### src/rtl/arrow_button_receiver.sv
// arrow_button_receiver: synchronise and debounce four arrow buttons into held levels plus press/release pulses
module arrow_button_receiver #(
  parameter int DEBOUNCE_CYCLES = 1000000,
  parameter int CNT_W = 20
) (
  input  logic       clk,
  input  logic       reset,
  input  logic       UP,
  input  logic       DOWN,
  input  logic       LEFT,
  input  logic       RIGHT,
  output logic [3:0] held,
  output logic [3:0] press,
  output logic [3:0] rel,
  output logic       any_press
);
  localparam logic [CNT_W-1:0] LAST = CNT_W'(DEBOUNCE_CYCLES - 1);
  logic [3:0] raw, s1, s2, hit;
  logic [CNT_W-1:0] cnt [4];
  assign raw = {UP, DOWN, LEFT, RIGHT};
  always_comb begin
    hit = '0;
    for (int i = 0; i < 4; i++) hit[i] = (s2[i] != held[i]) && (cnt[i] == LAST);
  end
  always_ff @(posedge clk or negedge reset) begin
    if (!reset) begin
      s1 <= '0;
      s2 <= '0;
      held <= '0;
      press <= '0;
      rel <= '0;
      any_press <= 1'b0;
      for (int i = 0; i < 4; i++) cnt[i] <= '0;
    end else begin
      s1 <= raw;
      s2 <= s1;
      held <= held ^ hit;
      press <= hit & s2;
      rel <= hit & ~s2;
      any_press <= |(hit & s2);
      // any return to the held level restarts the count, so bounce never accumulates
      for (int i = 0; i < 4; i++) cnt[i] <= (s2[i] == held[i] || hit[i]) ? '0 : cnt[i] + 1'b1;
    end
  end
endmodule

### config.mk
export PLATFORM = asap7
export DESIGN_NAME = arrow_button_receiver
export DESIGN_NICKNAME = d
export VERILOG_FILES = /design/src/rtl/arrow_button_receiver.sv
export SDC_FILE = /design/constraint.sdc
export NUM_CORES = 1
export LEC_CHECK = 0
export CAP_MARGIN = 20
export CORE_ASPECT_RATIO = 0.8
export CORE_UTILIZATION = 50
export CORNER = WC
export DETAILED_ROUTE_END_ITERATION = 10
export DONT_BUFFER_PORTS = 1
export PLACE_DENSITY_LB_ADDON = 0.1
export SLEW_MARGIN = 25
export SYNTH_ARGS = -nofsm -noshare
export SYNTH_HDL_FRONTEND = slang
export SYNTH_SLANG_ARGS = --single-unit
### constraint.sdc
# times in ps, capacitances in fF
create_clock -name clk -period 720 [get_ports clk]
set_clock_uncertainty 10 [all_clocks]
set_input_delay 36 -clock clk [delete_from_list [all_inputs] [get_ports clk]]
set_output_delay 36 -clock clk [all_outputs]
set_load 1 [all_outputs]
; ---- Word level (Yosys, flattened, before mapping)
; Index checks and enable logic that the tools add are counted.
[totals]
elab_cells = 43
input_bits = 6
reg_bits = 101
[classes]
muxes = 4
eq_ne = 12
add_sub_neg = 4
reduce_logical = 9
bitwise = 4
[ops]
columns = op, count
row1 = $add A20 B1 Y20 const B, 4
row2 = $eq A20 B20 Y1 const B, 4
row3 = $mux W20, 4
row4 = $and A4 B4 Y4, 2
row5 = $eq A1 B1 Y1, 4
row6 = $logic_and A1 B1 Y1, 4
row7 = $logic_or A1 B1 Y1, 4
row8 = $ne A1 B1 Y1, 4
row9 = $not A4 Y4, 1
row10 = $reduce_or A4 Y1, 1
row11 = $xor A4 B4 Y4, 1

; ---- Logic depth before layout (Yosys ltp)
; Gate-level depths: netlist (run 1).
[depth]
ltp_word = 4
depth_mapped = 7
depth_no_buf = 5

; ---- Worst setup path before layout (run 1)
; Ideal clock, no wire load.
[synth_timing]
path_kind = register -> register
start = register cnt[60] in the netlist's numbering
end = register cnt[78] in the netlist's numbering
stages_incl_launch_ff = 7
setup_ps = 32.4
t_arrival_ps = 460.3
path_slack_ps = 217.2
period_less_slack_ps = 502.8
path_buffers = 1
path_cell_list = DFFASRHQNx1 > OR5x2 > OR4x2 > OR4x1 > OAI21x1 > OA211x2 > BUFx6f
[synth_between]
elab_chain_cells = 4
[synth_lines]
columns = item, line_no
row1 = "start, declared", 19  ; logic [CNT_W-1:0] cnt [4];
row2 = "parallel branches: the longest is 3 deep, another holds $add A20 B1 Y20", --
row3 = $mux W20 (*), 42  ; for (int i = 0; i < 4; i++) cnt[i] <= (s2[i] == held[i] || hit[i]) ? '0 : cnt[i] + 1'b1;
; Mark *: on every way between the ends.

; ---- Worst setup path after layout (run 1)
[layout_timing]
start = register cnt[60] in the netlist's numbering
end = register cnt[77] in the netlist's numbering
; The elaborated chain is that of the path after synthesis.

==> results.json, run 1 <==
{
  "status": "complete, but fails checks",
  "violations": "negative hold slack",
  "dp_hpwl_um": 737,
  "antennaDiodeCount": 0,
  "ir_worst_vdd_uv": 829,
  "finalWeightedCongestion": 0.528,
  "drt-wirelength-per-cell_um": 1.68,
  "rsz0062_at_grt": "no",
  "cp-end-kind": "flip-flop",
  "cp.required_ps": 783,
  "critical_path.max_stage_delay_ps": 124,
  "layout.nets": 572,
  "yosysSeqAreaShare": 0.550,
  "htreeDepth": 3,
  "grt_first_pass_wirelength_um": 1830,
  "die_w_um": 15.2,
  "critPathSlowestCell": "DFFASRHQNx1",
  "setup_viol": 0,
  "tightest_slew_ps": 288,
  "syn_area_um2": 69.6,
  "synth_area_leaders": "DFFASRHQNx1, AND3x1, NAND2x1",
  "io_buffers": 0,
  "crit_path_max_fanout": 6,
  "power.density_nw_per_um2": 2130,
  "finalHoldViolations": 26,
  "yosys.area.top_type": "DFFASRHQNx1",
  "layoutNonFillerInstCount": 647,
  "core_um2": 135,
  "place_inst": 608,
  "ys_ff_latch": 101,
  "swShare": 0.339,
  "stdcell_area_um2": 79.7,
  "antenna_left": 0,
  "route.detailed.drc": 0,
  "placed_area_um2": 75.3,
  "cts_tree": "built",
  "syn_inst": 442,
  "whs_ps": -13.3,
  "clk_pin_slew_worst_paths_ps": 47,
  "path_class": "reg2reg",
  "path_cells": "OR5x2 -> OR4x2 -> OR4x1 -> XOR2x2 -> AND2x2",
  "vias": 4340,
  "crit_family": "simple AND/OR/NAND/NOR gates",
  "layout-drive-gt1-share": 0.189,
  "power.net_switching_mw": 0.0575,
  "overflow": 0,
  "power.leakage_nw": 720,
  "nFillCells": 748,
  "clock_latency_ps": 100,
  "first_iter_violations": 178,
  "numCtsBuffers": 9,
  "combPwrFrac": 0.078,
  "start_util": 0.517,
  "grt_usage": 0.0725,
  "startpoint_type": "flip-flop",
  "die_h_um": 12.6,
  "worst-path-buf-inv": 0,
  "maxSlewHeadroom": 0.0987,
  "num_rows": 38,
  "cp.arrival_ps": 584,
  "cts_sinks": 101,
  "dr.pass1.iters": 3,
  "power.internal_mw": 0.112,
  "async_flop_share": 1.00,
  "synth_top_area_share": 0.550,
  "io_pins": 19,
  "finalMaxSlewViolations": 0,
  "cts_buffer_depth": 2,
  "pwr-share-seq": 0.462,
  "post-route-min-period_ps": 521,
  "syn_to_final_growth_pct": 14.5,
  "yosysUniqueCellTypes": 29,
  "fin_crit_sh": 0.723,
  "grt_pass1_vias": 4041,
  "maxCapViolCount": 0,
  "yosys_warnings": 1,
  "p_clk_frac": 0.460,
  "tns_ps": 0,
  "routed_wl_um": 1080,
  "syn_avg_cell_area_um2": 0.157,
  "max_freq_mhz": 1920,
  "grt_max_degree": 102,
  "cts_root_buf": "BUFx4",
  "avgViaCountPerCell": 6.71,
  "synth_flop_cell": "DFFASRHQNx1",
  "hp-class": "in2async",
  "dieArea_um2": 191
}
registers in the layout, summed over array words and instances (netlist names):
signal     flops
cnt           80
held           4
press          4
rel            4
s1             4
s2             4
any_press      1
layout by cell type (no fill, tap or decap), types with 3 or more instances in the layout:
master,netlist,final
INVx1,42,42
NOR2x1,7,7
XNOR2x2,10,10
AND4x1,17,17
OAI21x1,15,15
OA21x2,4,4
XOR2x2,10,10
BUFx2,5,21
AND2x2,20,20
TIEHIx1,1,101
AO21x1,3,3
AND5x1,3,3
OR4x1,20,20
DFFASRHQNx1,101,101
BUFx4,0,9
OR3x1,33,33
AND3x1,59,59
OR5x1,8,8
AOI21x1,3,3
NAND2x1,51,51
AND3x2,3,3
OR2x2,15,15
cell usage after synthesis (2+ instances only):
| cell type | instances |
|---|---|
| DFFASRHQNx1 | 101 |
| AND3x1 | 59 |
| NAND2x1 | 51 |
| INVx1 | 42 |
| OR3x1 | 33 |
| AND2x2 | 20 |
| OR4x1 | 20 |
| AND4x1 | 17 |
| OAI21x1 | 15 |
| OR2x2 | 15 |
| XNOR2x2 | 10 |
| XOR2x2 | 10 |
| OR5x1 | 8 |
| NOR2x1 | 7 |
| BUFx2 | 5 |
| OA21x2 | 4 |
| AND3x2 | 3 |
| AND5x1 | 3 |
| AO21x1 | 3 |
| AOI21x1 | 3 |
| BUFx3 | 3 |
| BUFx6f | 2 |
| OA211x2 | 2 |
worst register-to-register path, delay by kind of cell, from the launching register on:
family                    cells  stage delay (ps)
and+or+nand+nor               4              305
DFF                           1              124
xor gates and xnor gates      1               57
timing repair:
action / CTS / global route
endpoints found under the hold margin: 105 / 0
setup buffers: 0 / 0
hold buffers: 23 / 0
metrics by stage:
stage	worst slack (ps)	total power, mW	hold WS [ps]	utilization
final	199	0.170	-13.3	0.592
after global routing	191	0.176	3.24	0.592
after CTS	200	0.171	0.617	0.592
after detailed placement	205	0.0897	0.978	0.559
after global placement	208	0.0896	1.21	0.559
after floorplan	217	0.0894	-2.25	-
cell type report:
type                    count  area (um^2)  share of cell area
clock inverters             5         1.20              0.0150
multi-input cells         288         28.5               0.358
inverters                  42         1.84              0.0231
well taps                  76         2.22              0.0278
repair buffers             23         1.88              0.0236
clock buffers              11         1.33              0.0167
flip-flops and latches    101         38.3               0.481
tie cells                 101         4.42              0.0554
per-layer routing:
metal  GRT usage  vias to the layer above  routed length, um
M7             0                        -                  0
M6             0                        0                  0
M5        0.0185                        0                 22
M4        0.0257                       20                 64
M3         0.139                      162                529
M2         0.174                     2495                468
M1             -                     1663                  -
final timing paths:
check,start,endpoint,slack (ps),cells past startpoint
max,cnt[60],cnt[77],199,5
min,reset,cnt[61],-13,3
max reg2reg,cnt[60],cnt[77],199,5
min reg2reg,s1[0],s2[0],54,1
max in group asynchronous,reset,cnt[6],600,3
min in group clk,LEFT,s1[1],24,5
cells by family after synthesis:
logic type,after synthesis,synth area share
XOR/XNOR,20,0.0461
other,1,0.000628
AND/OR/NAND/NOR,241,0.320
flip-flops,101,0.550
buffers and inverters,52,0.0396
AO/OA/AOI/OAI,27,0.0432
power groups by stage:
stage               clock [mW]  sequential, mW  combinational, mW
floorplan                    0          0.0807            0.00871
global placement             0          0.0809            0.00871
detailed placement           0          0.0810            0.00876
CTS                     0.0799          0.0784             0.0131
global route            0.0837          0.0786             0.0142
finish                  0.0782          0.0784             0.0132
(Power assumes the default switching activity.)
==> run 2, diff against run 1 <==
==> constraint.sdc (replaced) <==
# times in ps, capacitances in fF
create_clock -name clk -period 440 [get_ports clk]
set_clock_uncertainty 10 [all_clocks]
set_input_delay 22 -clock clk [delete_from_list [all_inputs] [get_ports clk]]
set_output_delay 22 -clock clk [all_outputs]
set_load 1 [all_outputs]
==> run 2 against run 1 <==
  * The run ends with negative setup slack unresolved
  * Die area unchanged
  * Flip-flop and latch count unchanged
  * Sequential power up 62%
  * Routed wire length up 6.3%
  * Worst hold slack better by 25 ps
==> results.json, run 2 (same netlist as run 1, synthesis figures left out) <==
{
  "cts_sinks": 101,
  "p_clk_frac": 0.436,
  "power.net_switching_mw": 0.0880,
  "finalWeightedCongestion": 0.555,
  "cp.required_ps": 500,
  "tightest_slew_ps": 210,
  "critical_path.max_stage_delay_ps": 99,
  "hp-class": "in2async",
  "grt_usage": 0.0779,
  "syn_to_final_growth_pct": 22.2,
  "route.detailed.drc": 0,
  "dieArea_um2": 191,
  "num_rows": 38,
  "dp_hpwl_um": 793,
  "vias": 4743,
  "layout-drive-gt1-share": 0.286,
  "grt_max_degree": 102,
  "io_pins": 19,
  "startpoint_type": "flip-flop",
  "r2r_end": "cnt[77]",
  "finalHoldViolations": 0,
  "combPwrFrac": 0.100,
  "grt_pass1_vias": 4370,
  "r2r_cells": 5,
  "ir_worst_vdd_uv": 1710,
  "layoutNonFillerInstCount": 723,
  "cts_root_buf": "BUFx4",
  "clk_pin_slew_worst_paths_ps": 41,
  "first_iter_violations": 113,
  "finalMaxSlewViolations": 0,
  "io_buffers": 0,
  "start_util": 0.517,
  "clock_latency_ps": 99,
  "swShare": 0.322,
  "cts_tree": "built",
  "critPathSlowestCell": "DFFASRHQNx1",
  "cts_buffer_depth": 2,
  "avgViaCountPerCell": 6.56,
  "grt_first_pass_wirelength_um": 1970,
  "crit_family": "simple AND/OR/NAND/NOR gates",
  "pwr-share-seq": 0.464,
  "routed_wl_um": 1150,
  "dr.pass1.iters": 3,
  "rrSetupSlack_ps": -21,
  "die_w_um": 15.2,
  "worst-path-buf-inv": 0,
  "fin_crit_sh": 1.05,
  "largest_register_ffs": 80,
  "place_ws_ps": -17.7,
  "max_freq_mhz": 2170,
  "antennaDiodeCount": 0,
  "cp-end-kind": "flip-flop",
  "layout.nets": 648,
  "core_um2": 135,
  "setup_viol": 22,
  "antenna_left": 0,
  "place_inst": 671,
  "path_class": "reg2reg",
  "fin_ws_ps": -20.9,
  "drt-wirelength-per-cell_um": 1.59,
  "maxCapViolCount": 0,
  "power.leakage_nw": 845,
  "top_register": "cnt",
  "htreeDepth": 3,
  "numCtsBuffers": 9,
  "path_cells": "OR5x2 -> OR4x2 -> OR4x1 -> XOR2x2 -> AND2x2",
  "overflow": 0,
  "violations": "negative setup slack",
  "power.density_nw_per_um2": 3210,
  "r2r_start": "cnt[64]",
  "rsz0062_at_grt": "yes",
  "power.internal_mw": 0.184,
  "crit_path_max_fanout": 3,
  "maxSlewHeadroom": 0.343,
  "die_h_um": 12.6,
  "post-route-min-period_ps": 461,
  "status": "complete, but fails checks",
  "final_cell_mix": "DFFASRHQNx1, TIEHIx1, BUFx2, AND3x1, NAND2x1",
  "cp.arrival_ps": 521
}
==> run 2: changes by cell type in the layout (fill, tap and decap cells not counted), sizes merged <==
| cell | change |
|---|---|
| INV | +2 |
| CKINVDC | -3 |
| BUF | +77 |
==> run 2: power groups by stage <==
stage                     clock (mW)  combinational (mW)  sequential (mW)
after global placement             0              0.0186            0.131
after CTS                      0.122              0.0270            0.127
after floorplan                    0              0.0142            0.132
after detailed placement           0              0.0189            0.131
after global routing           0.128              0.0292            0.127
final                          0.119              0.0273            0.127
==> run 2: area by class of cell <==
class                           instances  area, um^2
Fill cell                             725        49.6
Sequential cell                       101        38.3
Multi-Input combinational cell        288        28.8
Timing Repair Buffer                   99        7.80
Tie cell                              101        4.42
Tap cell                               76        2.22
Inverter                               42        1.84
Clock buffer                           12        1.40
Clock inverter                          4       0.350
==> run 2: routing by layer <==
layer / wire length, um / part of all wire / global-route usage / up-vias
M7: 0 / 0 / 0 / -
M4: 77 / 0.067 / 0.0282 / 25
M5: 21 / 0.018 / 0.0185 / 0
M3: 571 / 0.50 / 0.152 / 199
M6: 0 / 0 / 0 / 0
M2: 481 / 0.42 / 0.185 / 2704
M1: - / - / - / 1815
==> run 2: how the worst max path moves through the flow <==
stage	start	to	depth (start not counted)
floorplan	cnt[61]	cnt[78]	6
finish	cnt[64]	cnt[77]	5
global placement	cnt[64]	cnt[77]	5
detailed placement	cnt[64]	cnt[77]	5
global route	cnt[64]	cnt[77]	5
CTS	cnt[64]	cnt[77]	5
==> run 2: metrics by stage <==
| step | area [um^2] | TNS [ps] | hold slack, ps | power (mW) | util |
|---|---|---|---|---|---|
| 2_1_floorplan | 74.3 | -471 | -16.2 | 0.146 | - |
| 3_3_place_gp | 80.2 | -17.3 | -13.1 | 0.149 | 0.596 |
| 3_5_place_dp | 80.2 | -144 | -13.4 | 0.150 | 0.596 |
| 4_1_cts | 84.7 | -89.2 | 7.99 | 0.275 | 0.629 |
| 5_1_grt | 85.1 | -425 | 5.31 | 0.284 | 0.632 |
| 6_report | 85.1 | -131 | 12.0 | 0.273 | 0.632 |
==> run 2: worst register-to-register path, stage by stage (launching register included) <==
cell and delay (ps):
DFFASRHQNx1 99, OR5x2 93, OR4x2 75, OR4x1 73
XOR2x2 56, AND2x2 28
==> run 2: timing repair <==
action                                  CTS  global route
pin swaps                                11             9
endpoints found under the hold margin   105             0
cloned                                    1             0
setup buffers                             7             4
hold buffers                             24             0
endpoints found under the setup margin   32            29
